**config.mk**
```make
export PLATFORM = ihp-sg13g2
export DESIGN_NAME = sigmoid_arb_flat
export DESIGN_NICKNAME = d
export VERILOG_FILES = /design/src/rtl/sigmoid_arb_if.sv /design/src/rtl/sigmoid_arb.sv /design/src/flat_wrapper.sv
export SDC_FILE = /design/constraint.sdc
export NUM_CORES = 1
export LEC_CHECK = 0
export BUFFER_PORTS_ARGS = -buffer_cell sg13g2_buf_2
export CELL_PAD_IN_SITES_DETAIL_PLACEMENT = 0
export CELL_PAD_IN_SITES_GLOBAL_PLACEMENT = 1
export CORE_ASPECT_RATIO = 0.7
export CORE_MARGIN = 20
export CORE_UTILIZATION = 52
export DETAILED_ROUTE_END_ITERATION = 12
export PLACE_DENSITY_LB_ADDON = 0.1
export SYNTH_ARGS = -nofsm -noshare
export SYNTH_HDL_FRONTEND = slang
export SYNTH_SLANG_ARGS = --single-unit
```
**constraint.sdc**
```tcl
create_clock -name clk -period 3.2 [get_ports clk]
set_clock_uncertainty 0.2 [all_clocks]
set_input_delay 0.48 -clock clk [delete_from_list [all_inputs] [get_ports clk]]
set_output_delay 0.48 -clock clk [all_outputs]
set_load 0.05 [all_outputs]
```
**src/rtl/sigmoid_arb_if.sv**
```systemverilog
// Request, PLA and response signals of the shared sigmoid arbiter.
// The slave modport is the arbiter; the master modport is its environment.
interface sigmoid_arb_if #(
  parameter int WIDTH = 16,
  parameter int NREQ  = 4
);
  localparam int IDW = $clog2(NREQ);

  logic [NREQ-1:0]       req_valid;
  logic [NREQ*WIDTH-1:0] req_x;
  logic [NREQ-1:0]       req_ready;
  logic [WIDTH-1:0]      pla_x;
  logic [WIDTH-1:0]      pla_y;
  logic                  rsp_valid;
  logic                  rsp_ready;
  logic [WIDTH-1:0]      rsp_y;
  logic [IDW-1:0]        rsp_id;
  logic                  busy;

  modport master (
    output req_valid, req_x, pla_y, rsp_ready,
    input  req_ready, pla_x, rsp_valid, rsp_y, rsp_id, busy
  );

  modport slave (
    input  req_valid, req_x, pla_y, rsp_ready,
    output req_ready, pla_x, rsp_valid, rsp_y, rsp_id, busy
  );
endinterface

```
**src/rtl/sigmoid_arb.sv**
```systemverilog
// Round-robin arbiter sharing one fixed-latency sigmoid PLA pipeline among NREQ
// requesters; results are tagged with the requester id and returned in issue order.
module sigmoid_arb #(
  parameter int WIDTH = 16,
  parameter int NREQ  = 4,
  parameter int LAT   = 4,
  parameter int DEPTH = 8
) (
  input logic         clk,
  input logic         rst_n,
  sigmoid_arb_if.slave bus
);
  localparam int IDW = $clog2(NREQ);
  localparam int AW  = $clog2(DEPTH);
  localparam int CW  = $clog2(DEPTH + 1);

  logic [IDW-1:0]          ptr;
  logic [CW-1:0]           outstanding;
  logic [CW-1:0]           count;
  logic                    credit;
  logic                    fire;
  logic [NREQ-1:0]         grant;
  logic [IDW-1:0]          grant_id;
  logic [IDW-1:0]          cand;
  logic signed [WIDTH-1:0] granted_x;

  logic [LAT-1:0]          tag_vld_p;
  logic [IDW-1:0]          tag_id_p [LAT];

  logic [WIDTH-1:0]        mem_y  [DEPTH];
  logic [IDW-1:0]          mem_id [DEPTH];
  logic [AW-1:0]           wr_ptr;
  logic [AW-1:0]           rd_ptr;
  logic                    push;
  logic                    pop;

  // Outstanding credit covers both in-flight and buffered results, so the FIFO cannot overflow.
  always_comb begin
    grant    = '0;
    grant_id = '0;
    fire     = 1'b0;
    cand     = '0;
    credit   = rst_n && (outstanding != CW'(DEPTH));
    for (int k = 0; k < NREQ; k++) begin
      cand = ptr + IDW'(k);
      if (credit && !fire && bus.req_valid[cand]) begin
        grant[cand] = 1'b1;
        grant_id    = cand;
        fire        = 1'b1;
      end
    end
  end

  always_comb begin
    granted_x = '0;
    for (int i = 0; i < NREQ; i++) begin
      if (grant[i]) granted_x = bus.req_x[i*WIDTH +: WIDTH];
    end
  end

  assign bus.req_ready = grant;
  assign bus.pla_x     = granted_x;

  always_ff @(posedge clk or negedge rst_n) begin
    if (!rst_n) begin
      ptr <= '0;
    end else if (fire) begin
      ptr <= grant_id + IDW'(1);
    end
  end

  // Tag pipeline p0..p(LAT-1) tracks the PLA pipeline stage for stage.
  always_ff @(posedge clk or negedge rst_n) begin
    if (!rst_n) begin
      tag_vld_p <= '0;
      for (int s = 0; s < LAT; s++) tag_id_p[s] <= '0;
    end else begin
      tag_vld_p[0] <= fire;
      tag_id_p[0]  <= fire ? grant_id : '0;
      for (int s = 1; s < LAT; s++) begin
        tag_vld_p[s] <= tag_vld_p[s-1];
        tag_id_p[s]  <= tag_id_p[s-1];
      end
    end
  end

  assign push = tag_vld_p[LAT-1];
  assign pop  = bus.rsp_valid && bus.rsp_ready;

  // Result FIFO: PLA output lands here at the end of the last tag stage.
  always_ff @(posedge clk) begin
    if (push) begin
      mem_y[wr_ptr]  <= bus.pla_y;
      mem_id[wr_ptr] <= tag_id_p[LAT-1];
    end
  end

  always_ff @(posedge clk or negedge rst_n) begin
    if (!rst_n) begin
      wr_ptr      <= '0;
      rd_ptr      <= '0;
      count       <= '0;
      outstanding <= '0;
    end else begin
      if (push) wr_ptr <= (wr_ptr == AW'(DEPTH - 1)) ? '0 : wr_ptr + AW'(1);
      if (pop)  rd_ptr <= (rd_ptr == AW'(DEPTH - 1)) ? '0 : rd_ptr + AW'(1);
      case ({push, pop})
        2'b10:   count <= count + CW'(1);
        2'b01:   count <= count - CW'(1);
        default: count <= count;
      endcase
      case ({fire, pop})
        2'b10:   outstanding <= outstanding + CW'(1);
        2'b01:   outstanding <= outstanding - CW'(1);
        default: outstanding <= outstanding;
      endcase
    end
  end

  assign bus.rsp_valid = (count != '0);
  assign bus.rsp_y     = bus.rsp_valid ? mem_y[rd_ptr]  : '0;
  assign bus.rsp_id    = bus.rsp_valid ? mem_id[rd_ptr] : '0;
  assign bus.busy      = (outstanding != '0);

  overflow_chk: assert property (@(posedge clk) disable iff (!rst_n)
    !(push && !pop && count == CW'(DEPTH)));

endmodule
```
**src/flat_wrapper.sv**
```systemverilog
// flat-port wrapper written by rule: the top's interface ports become plain ports
module sigmoid_arb_flat 
#(
  parameter int WIDTH = 16,
  parameter int NREQ  = 4,
  parameter int LAT   = 4,
  parameter int DEPTH = 8
)
  (clk, rst_n, bus_req_valid, bus_req_x, bus_pla_y, bus_rsp_ready, bus_req_ready, bus_pla_x, bus_rsp_valid, bus_rsp_y, bus_rsp_id, bus_busy);
  sigmoid_arb_if #(.WIDTH(WIDTH), .NREQ(NREQ)) bus_i ();
  input logic clk;
  input logic rst_n;
  input wire logic [$bits(bus_i.req_valid)-1:0] bus_req_valid;
  input wire logic [$bits(bus_i.req_x)-1:0] bus_req_x;
  input wire logic [$bits(bus_i.pla_y)-1:0] bus_pla_y;
  input wire logic [$bits(bus_i.rsp_ready)-1:0] bus_rsp_ready;
  output wire logic [$bits(bus_i.req_ready)-1:0] bus_req_ready;
  output wire logic [$bits(bus_i.pla_x)-1:0] bus_pla_x;
  output wire logic [$bits(bus_i.rsp_valid)-1:0] bus_rsp_valid;
  output wire logic [$bits(bus_i.rsp_y)-1:0] bus_rsp_y;
  output wire logic [$bits(bus_i.rsp_id)-1:0] bus_rsp_id;
  output wire logic [$bits(bus_i.busy)-1:0] bus_busy;
  assign bus_i.req_valid = bus_req_valid;
  assign bus_i.req_x = bus_req_x;
  assign bus_i.pla_y = bus_pla_y;
  assign bus_i.rsp_ready = bus_rsp_ready;
  assign bus_req_ready = bus_i.req_ready;
  assign bus_pla_x = bus_i.pla_x;
  assign bus_rsp_valid = bus_i.rsp_valid;
  assign bus_rsp_y = bus_i.rsp_y;
  assign bus_rsp_id = bus_i.rsp_id;
  assign bus_busy = bus_i.busy;
  sigmoid_arb #(.WIDTH(WIDTH), .NREQ(NREQ), .LAT(LAT), .DEPTH(DEPTH)) u_core (.clk(clk), .rst_n(rst_n), .bus(bus_i));
endmodule
```
==> results of run 1 <==
[cells in the mapped netlist]
cell type	count
a21o_2	2
a21oi_1	31
a22oi_1	36
and2_1	4
and3_1	35
and4_1	1
buf_1	37
buf_2	30
buf_4	6
buf_8	2
dfrbpq_1	172
inv_1	10
inv_4	1
mux2_1	144
mux4_1	36
nand2_1	23
nand2b_1	27
nand3_1	4
nand4_1	1
nor2_1	14
nor2_2	2
nor3_1	4
nor3_2	1
nor4_2	1
o21ai_1	27
or3_1	1
tiehi	1
xnor2_1	13
xor2_1	2
[critical path, delay by kind of cell]
| family | cells | cell delay, ns |
|---|---|---|
| buf+inv | 4 | 0.63 |
| compound gates | 2 | 0.30 |
| simple gates | 3 | 0.43 |
[cell families (layout without fill, tap and decap cells)]
kind of cell | count (synthesis) | after routing | share of synthesized area, %
flops | 172 | 172 | 54.4
simple gates | 118 | 118 | 7.52
buf+inv | 86 | 269 | 4.78
compound gates | 96 | 96 | 6.11
other cells | 1 | 144 | 0.0469
mux | 180 | 180 | 25.7
xor+xnor | 15 | 15 | 1.41
[path summary, 6_finish.rpt]
path / from / endpoint / slack (ns) / depth (start not counted)
setup / recovery: bus_req_valid[0] / bus_pla_x[2] / 0.67 / 9
hold / removal: u_core.tag_id_p[4] / u_core.tag_id_p[2] / -0.0007 / 0
setup reg to reg: u_core.wr_ptr[2] / u_core.mem_y[0][11] / 1.47 / 5
hold reg to reg: u_core.tag_id_p[4] / u_core.tag_id_p[2] / -0.0007 / 0
max in group asynchronous: rst_n / u_core.tag_id_p[1] / 1.99 / 4
min in group asynchronous: rst_n / u_core.count[2] / 0.10 / 1
[state kept, by name (all words and copies together), names as in the netlist]
signal and count:
u_core.tag_vld_p 4, u_core.count 4, u_core.ptr 2, u_core.tag_id_p 8, u_core.rd_ptr 3, u_core.mem_y 128
u_core.outstanding 4, u_core.wr_ptr 3, u_core.mem_id 16
[per-layer routing]
metal	part of all wire, %	wire [um]	up-vias	global-route usage, %
Metal2	57	17200	2724	23.3
Metal1	-	-	3080	-
Metal4	1.9	587	0	0.117
Metal3	41	12600	98	13.4
Metal5	0	0	-	0
[power groups by stage]
stage                     combinational (uW)  clock [uW]  sequential (uW)
after floorplan                         2540           0             4540
after detailed placement                3120           0             4750
after CTS                               3170        2200             4730
after global routing                    3370        2300             4810
after global placement                  3070           0             4700
final                                   3140        2190             4730
[layout make-up]
class,instances,share of cell area (%)
inverter,11,0.341
multi-input combinational,409,33.0
clock inverter,12,0.341
tie,144,5.46
timing repair buffer,197,9.06
clock buffer,49,7.85
sequential,172,44.0
[per-stage QoR]
step           power [uW]  area, um^2  std cells  utilization (%)  hold slack, ns
2_1_floorplan        7080       16500        811                -         -0.0164
3_3_place_gp         7760       17500        926             60.7         -0.0156
3_5_place_dp         7870       17500        926             60.7         -0.0158
4_1_cts             10100       19200        994             66.5         0.00260
5_1_grt             10500       19200        994             66.5         0.00707
6_report            10100       19200        994             66.5       -0.000659
[repair_timing]
item	in CTS	in global routing
setup buffers	0	0
hold endpoints to repair	7	0
resized for setup	0	0
hold buffers	7	0
==> results.md, run 1 <==
- Core Footprint: around 0.029 mm^2
- Via count: around 5900
- Worst-path cell chain: buf_2 -> buf_1 -> nor2_1 -> nor2_1 -> nor3_1 -> buf_1 -> a22oi_1 -> o21ai_1 -> buf_2
- WL final: 30.4 mm
- Switching portion of total power: 26.5%
- Drc violations: 0
- IO buf count: between 100 and 150
- Worst-margin pin slew: 0.479 ns
- Clock slew at the register clock pins of the worst setup and hold paths: 0.03 ns
- Crit path launch type: input port
- Initial antenna violation count: 0
- RSZ-0062 raised after global routing: no
- Setup CP Type: in -> out
- Fin worst setup slack: 0.672 ns
- Mapped Cells: 668
- Slowest stage delay, CP: 0.25 ns
- Worst-path maximum fanout: 8
- Combinational Power Share: a little under a third
- Final Hold Vio Count: 1
- Fillers: approximately 1300
- Synth top area cells: dfrbpq_1 (54%), mux2_1 (17%), mux4_1 (8.9%)
- Pins over their fanout limit: 1
- Boundary Pins: between 100 and 150
- Num CTS Buffers: 49
- TritonCTS clock tree: done
- Clock root cell: buf_8
- Starting density of the core: 53.8%
- First-pass GRT wire length: between 40 and 50 mm
- Die area: 0.0454 mm^2
- LEAKAGE: 0.751 uW
- Mapped Area: 0.0155 mm^2
- Leading area contributor after synthesis: dfrbpq_1
- Fin crit period: 2.53 ns
- Outcome: finished with violations
- Internal: 7390 uW
- Synth unique cells: 29
- TritonRoute pass-1 iters: 4
- Grt ovf: 0
- # diodes: 0
- Initial DRC Count: 292
- F_max: 0.396 GHz
- Htree depth: 5
- Register area: 0.00843 mm^2
- Tcrit/Tclk final: 79.0%
- WHS: -0.000659 ns
- Die Wd: 246 um
- Area occupied by multi-input gates: 0.00631 mm^2
- Setup TNS: 0 ns
- Share of the synthesized area in the top cell type: between 50% and 60%
- Clock Latency Late Sink: 0.36 ns
- WL per Instance: 30.6 um
- Power per Cell Area: 525 mW/mm^2
- Die outline height: approximately 180 um
- Net load switching power: 2660 uW
- Clk pwr share: 21.8%
- #FFs+latches synth: 172
- ANT nets after route: 0
- Dpl ws: 0.730 ns
- Largest net degree at the start of global routing: 17
- Failing checks: negative hold slack, max-fanout violations
- Number of global-route vias before repair: 6431
- CTS sink cnt: 172
- Most common cell after layout, fill and taps aside: dfrbpq_1
- Crit end category: output pin
- Sequential share of the synthesized area: 54.4%
- Setup Viol. Count Final: 0
- Rel. slew slack: 80.9%
- Worst-case clock buffer depth: 3
- Worst hold path type: reg -> reg
- Seq pwr share: between 40% and 50%
- Row cnt: 37
- Critical path arrival: 1.85 ns
- Layout cell share with drive strength beyond 1: 18.7%
- P&R area growth vs syn: 23.7%
- MaxCap Viol Count: 0
- Final slew viol count: 0
- TAP cells: 0
- Commonest cells after routing, fill and taps aside: dfrbpq_1 (172), mux2_1 (144), tiehi (144), buf_2 (129), buf_1 (60)
- Ys Warns: 1
- Req. time, crit path: 2.52 ns
- Slowest cell on crit path: nor3_1
- RD Place Congestion: 0.538
- Vias per std cell: 5.94
- Max VDD drop: 5.17 mV
- Final HPWL DP: roughly 23 mm
- Total track usage: 8.90%
- Mean Syn Cell Area: 23.2 um^2
- Layout Nets: ~1100
(Power assumes the default switching activity.)
==> inputs of run 2 (changes only) <==
--- a/config.mk
+++ b/config.mk
@@ -10,7 +10,7 @@
 export CELL_PAD_IN_SITES_GLOBAL_PLACEMENT = 1
 export CORE_ASPECT_RATIO = 0.7
 export CORE_MARGIN = 20
-export CORE_UTILIZATION = 52
+export CORE_UTILIZATION = 48
 export DETAILED_ROUTE_END_ITERATION = 12
 export PLACE_DENSITY_LB_ADDON = 0.1
 export SYNTH_ARGS = -nofsm -noshare
==> constraint.sdc (replaced) <==
create_clock -name clk -period 2.39 [get_ports clk]
set_clock_uncertainty 0.2 [all_clocks]
set_input_delay 0.3585 -clock clk [delete_from_list [all_inputs] [get_ports clk]]
set_output_delay 0.3585 -clock clk [all_outputs]
set_load 0.05 [all_outputs]
==> results.md, run 2 (same netlist as run 1, synthesis figures left out) <==
- Die outline height: 190 um (+3.2%)
- Post-route cell area: 0.0193 mm^2 (+0.63%)
- Worst Reg2Reg Path Length in Cells: 5 (unchanged)
- Row cnt: 39 (+5.4%)
- Req. time, crit path: 1.83 ns (-0.69 ns)
- Htree depth: 5 (unchanged)
- LEAKAGE: 0.911 uW (+21%)
- Rel. slew slack: 80.9% (about the same)
- WL per Instance: 30.6 um (+0.12%)
- Cell Area, Placed: 0.0176 mm^2 (+0.51%)
- Top reg by flops: u_core.mem_y
- Fillers: 1548 (+20%)
- Vias per std cell: 5.98 (+0.68%)
- Worst-path cell chain: buf_4 -> buf_2 -> mux4_1 -> nand2b_1 -> a21oi_1 -> buf_2
- Layout cell share with drive strength beyond 1: 19.3% (+0.61 points)
- Worst-case clock buffer depth: 3 (unchanged)
- Routed length on Metal4: 680 um (+16%)
- Max reg flops: 128 (unchanged)
- TAP cells: 0 (unchanged)
- Clock Latency Late Sink: 0.37 ns (about the same)
- Pins over their fanout limit: 1 (unchanged)
- F_max: 0.448 GHz
- WL final: 30.7 mm (+1.1%)
- Routed length on Metal3: 14.0 mm (+11%)
- CTS sink cnt: 172 (unchanged)
- Initial DRC Count: 250 (-14%)
- Crit path launch type: register
- ANT nets after route: 0 (unchanged)
- MaxCap Viol Count: 0 (unchanged)
- IO buf count: 126 (unchanged)
- Power per Cell Area: 701 mW/mm^2 (+34%)
- Outcome: finished with violations
- Starting density of the core: 49.1% (-4.7 points)
- WL Metal2: 16.1 mm (-6.7%)
- Min-Delay Endpoint: u_core.tag_id_p[0]
- Tcrit/Tclk final: 93.4%
- Largest registers: u_core.mem_y x128, u_core.mem_id x16, u_core.tag_id_p x8
- Layout Nets: 1081 (+0.93%)
- Largest net degree at the start of global routing: 17 (unchanged)
- Core Footprint: 0.0316 mm^2 (+9.6%)
- Critical path arrival: 1.67 ns (-0.18 ns)
- Total track usage: 8.45% (-0.45 points)
- First-pass GRT wire length: 47.1 mm (+0.91%)
- Setup CP Type: reg -> out
- Clock root cell: buf_8
- Initial antenna violation count: 0 (unchanged)
- Die area: 0.0485 mm^2 (+6.7%)
- Non-Filler Instances: 1004 (+1.0%)
- Failing checks: max-fanout violations
- Worst hold path type: reg -> reg
- Most common cell after layout, fill and taps aside: dfrbpq_1
- Commonest cells after routing, fill and taps aside: dfrbpq_1 (172), mux2_1 (144), tiehi (144), buf_2 (134), buf_1 (61)
- RSZ-0062 raised after global routing: no
- Final HPWL DP: 23.2 mm (+1.0%)
- Via count: 6002 (+1.7%)
- # diodes: 0 (unchanged)
- Critical R2R Capture: u_core.mem_y[3][3]
- Worst-path maximum fanout: 8 (unchanged)
- Clock slew at the register clock pins of the worst setup and hold paths: 0.03 ns (about the same)
- Final slew viol count: 0 (unchanged)
- TritonRoute pass-1 iters: 4 (unchanged)
- Final core area utilization: 61.1% (-5.4 points)
- Register-to-register setup slack: 0.59 ns (-0.88 ns)
- Cell mode on critical path: buf_2
- Setup TNS: 0 ns (unchanged)
- Max VDD drop: 4.84 mV (-6.5%)
- Worst-margin pin slew: 0.480 ns (+0.000251 ns)
- Number of global-route vias before repair: 6519 (+1.4%)
- Critical hold path startpoint: u_core.tag_id_p[2]
- Worst Hold Path Cells: 0 (unchanged)
- Drc violations: 0 (unchanged)
- Slowest cell on crit path: dfrbpq_1
- Fin crit period: about 2.2 ns
- FF-to-FF Start: u_core.tag_vld_p[3]
- Die Wd: 255 um (+3.4%)
- RD Place Congestion: 0.564 (+4.8%)
- Final Hold Vio Count: 0 (-1)
- P&R area growth vs syn: 24.5%
- Num CTS Buffers: 49 (unchanged)
- Crit end category: output pin
- Boundary Pins: 127 (unchanged)
- Setup Viol. Count Final: 0 (unchanged)
- Cells after DPL: 934 (+0.86%)
- TritonCTS clock tree: done
- Slowest stage delay, CP: 0.32 ns (+0.07 ns)
- Grt ovf: 0 (unchanged)
-- run 2: critical path, delay by kind of cell (launching register included) --
kind	cells	cell delay [ns]
buffers and inverters	3	0.59
flip-flops	1	0.32
multiplexers	1	0.27
AO/OA/AOI/OAI	1	0.08
AND/OR/NAND/NOR	1	0.05
-- run 2: worst max-delay path by stage --
stage	depth (start not counted)	start	end
floorplan	8	bus_req_valid[0]	bus_pla_x[10]
global placement	8	bus_req_valid[0]	bus_pla_x[8]
detailed placement	8	bus_req_valid[0]	bus_pla_x[4]
CTS	4	u_core.count[2]	bus_rsp_id[0]
global route	5	u_core.rd_ptr[0]	bus_rsp_y[14]
finish	6	u_core.rd_ptr[0]	bus_rsp_y[1]
-- run 2: where the power goes --
| part | total, uW | switching [uW] | internal [uW] |
|---|---|---|---|
| Sequential | 6310 | 541 | 5770 |
| Clock | 2940 | 938 | 2000 |
| Combinational | 4260 | 2090 | 2170 |
| Total | 13500 | 3570 | 9930 |
-- run 2: layout make-up --
cell class | instances | area (um^2) | area share (%)
Clock buffer | 49 | 1500 | 7.80
Inverter | 11 | 65.3 | 0.339
Tie cell | 144 | 1050 | 5.42
Multi-Input combinational cell | 409 | 6310 | 32.8
Sequential cell | 172 | 8430 | 43.7
Clock inverter | 12 | 65.3 | 0.339
Timing Repair Buffer | 207 | 1860 | 9.63
-- run 2: routing by layer --
layer	GRT usage, %	vias up	share of wire [%]
Metal1	-	3102	-
Metal2	20.3	2780	52
Metal3	14.1	120	46
Metal4	0.0814	0	2.2
Metal5	0	-	0
-- run 2: through the flow --
step	hold WS, ns	setup WS (ns)	total power (uW)
finish	0.00614	0.158	13500
global route	0.000311	0.0134	14100
CTS	0.00643	0.0526	13600
detailed placement	-0.0158	0.297	10600
global placement	-0.0149	0.370	10500
floorplan	-0.0164	0.416	9490
-- run 2: what timing repair did --
| action | CTS | global route |
|---|---|---|
| setup endpoints to repair | 0 | 2 |
| endpoints found under the hold margin | 11 | 0 |
| hold buffers | 8 | 0 |
| setup buffers | 0 | 1 |
| gates resized for setup | 0 | 1 |
==> inputs of run 3 (changes only) <==
==> constraint.sdc (replaced) <==
create_clock -name clk -period 2.39 [get_ports clk]
set_clock_uncertainty 0.2 [all_clocks]
set_input_delay 0.3585 -clock clk [delete_from_list [all_inputs] [get_ports clk]]
set_output_delay 0.3585 -clock clk [all_outputs]
set_load 0.01 [all_outputs]
==> results.md, run 3 (same netlist as run 1, synthesis figures left out) <==
- TAP cells: 0 (unchanged)
- WHS: -0.00367 ns (-0.00980 ns)
- TritonRoute pass-1 iters: 4 (unchanged)
- Initial antenna violation count: 0 (unchanged)
- Tcrit/Tclk final: 95.8% (+2.4 points)
- Clock Latency Late Sink: 0.37 ns (about the same)
- Final slew viol count: 0 (unchanged)
- Largest net degree at the start of global routing: 17 (unchanged)
- Rel. slew slack: 68.0% (-13 points)
- TritonCTS clock tree: done
- WL per Instance: 30.1 um (-1.6%)
- CTS sink cnt: 172 (unchanged)
- Row cnt: 39 (unchanged)
- Worst-path cell chain: dlygate4sd3_1 -> buf_2 -> inv_1 -> a21oi_2 -> buf_1 -> buf_1 -> and3_1 -> a22oi_1 -> o21ai_1 -> buf_2
- CP startpoint: rst_n
- Setup TNS: 0 ns (unchanged)
- Worst-path maximum fanout: 8 (unchanged)
- Dpl ws: 0.390 ns (+0.0926 ns)
- Clock slew at the register clock pins of the worst setup and hold paths: 0.03 ns (about the same)
- Number of global-route vias before repair: 6467 (-0.80%)
- Die Wd: 255 um (unchanged)
- Routed length on Metal3: 13.7 mm (-2.0%)
- ANT nets after route: 0 (unchanged)
- Layout Nets: 1075 (-0.56%)
- P&R area growth vs syn: 24.0%
- Most common cell after layout, fill and taps aside: dfrbpq_1
- Pins over their fanout limit: 1 (unchanged)
- Final core area utilization: 60.9% (-0.21 points)
- Die outline height: 190 um (unchanged)
- Final HPWL DP: 22.8 mm (-1.8%)
- Vias per std cell: 5.93 (-0.84%)
- Crit end category: output pin
- Max VDD drop: 5.18 mV (+7.2%)
- Boundary Pins: 127 (unchanged)
- Initial DRC Count: 231 (-7.6%)
- Crit path launch type: input port
- WL final: 30.1 mm (-2.1%)
- Worst-margin pin slew: 0.802 ns (+0.322 ns)
- Drc violations: 0 (unchanged)
- Postcts setup bufs: 0 (unchanged)
- RD Place Congestion: 0.564 (about the same)
- Via count: 5916 (-1.4%)
- Slowest cell on crit path: dlygate4sd3_1
- Die area: 0.0485 mm^2 (unchanged)
- Fin crit period: 2.29 ns (+0.0567 ns)
- Layout cell share with drive strength beyond 1: 20.1% (+0.82 points)
- Total track usage: 8.27% (-0.17 points)
- F_max: 0.437 GHz (-2.5%)
- Power per Cell Area: 668 mW/mm^2 (-4.7%)
- Outcome: finished with violations
- Num CTS Buffers: 49 (unchanged)
- Worst hold path type: reg -> reg
- RSZ-0062 raised after global routing: no
- IO buf count: 126 (unchanged)
- Final Hold Vio Count: 3 (+3)
- Max reg flops: 128 (unchanged)
- # diodes: 0 (unchanged)
- FF-to-FF Start: u_core.tag_vld_p[3]
- MaxCap Viol Count: 0 (unchanged)
- Slowest stage delay, CP: 0.34 ns (+0.02 ns)
- Htree depth: 5 (unchanged)
- Worst-case clock buffer depth: 3 (unchanged)
- Failing checks: negative hold slack, max-fanout violations
- Top reg by flops: u_core.mem_y
- Fin worst setup slack: 0.101 ns (-0.0567 ns)
- WL Metal2: 15.6 mm (-2.8%)
- Setup CP Type: in -> out
- Commonest cells after routing, fill and taps aside: dfrbpq_1 (172), mux2_1 (144), tiehi (144), buf_2 (142), buf_1 (51)
- Setup Viol. Count Final: 0 (unchanged)
- Req. time, crit path: 1.83 ns (about the same)
- Critical path arrival: 1.73 ns (+0.06 ns)
- Largest registers: u_core.mem_y x128, u_core.mem_id x16, u_core.tag_id_p x8
- Routed length on Metal4: 754 um (+11%)
- LEAKAGE: 0.912 uW (+0.11%)
- Starting density of the core: 49.1% (unchanged)
- Core Footprint: 0.0316 mm^2 (unchanged)
- Clock root cell: buf_8
- Critical hold path startpoint: u_core.tag_id_p[7]
- Grt ovf: 0 (unchanged)
- First-pass GRT wire length: 46.1 mm (-2.2%)
## run 3: worst max-delay path: cells and delay by family
family,cells,cell delay (ns)
AND/OR/NAND/NOR,1,0.15
buffers and inverters,6,0.95
AO/OA/AOI/OAI,3,0.26
## run 3: timing repair
action / CTS / global route
gates resized for setup: 0 / 2
endpoints found under the hold margin: 8 / 0
endpoints found under the setup margin: 0 / 12
hold buffers: 6 / 0
## run 3: final timing paths
kind / end / slack, ns / depth (start not counted)
setup / recovery: bus_pla_x[1] / 0.10 / 10
hold / removal: u_core.tag_id_p[5] / -0.004 / 0
setup reg to reg: u_core.mem_y[3][3] / 0.65 / 5
hold reg to reg: u_core.tag_id_p[5] / -0.004 / 0
max in group asynchronous: u_core.tag_vld_p[3] / 0.97 / 5
min in group asynchronous: u_core.count[0] / 0.35 / 2
## run 3: through the flow
| stage | instances | area [um^2] | hold slack (ns) | total power, uW |
|---|---|---|---|---|
| 2_1_floorplan | 811 | 16500 | -0.0164 | 8880 |
| 3_3_place_gp | 931 | 17500 | -0.0154 | 9830 |
| 3_5_place_dp | 931 | 17500 | -0.0158 | 9940 |
| 4_1_cts | 998 | 19200 | 0.00675 | 12900 |
| 5_1_grt | 998 | 19200 | 0.00699 | 13400 |
| 6_report | 998 | 19200 | -0.00367 | 12800 |
## run 3: area by class of cell
cell class / instances / area, um^2
inverters: 11 / 65.3
clock inverters: 12 / 65.3
flip-flops and latches: 172 / 8430
fillers: 1555 / 12300
tie cells: 144 / 1050
repair buffers: 201 / 1790
multi-input cells: 409 / 6320
clock buffers: 49 / 1500
## run 3: power by group
group	total [uW]	internal, uW	switching (uW)
Sequential	6310	5770	546
Clock	2930	2000	929
Combinational	3580	2130	1450
Total	12800	9900	2930
## run 3: layer usage
| layer | vias up | part of all wire (%) | track usage [%] |
|---|---|---|---|
| Metal1 | 3094 | - | - |
| Metal2 | 2707 | 52 | 19.6 |
| Metal3 | 115 | 46 | 13.9 |
| Metal4 | 0 | 2.5 | 0.281 |
| Metal5 | - | 0 | 0 |
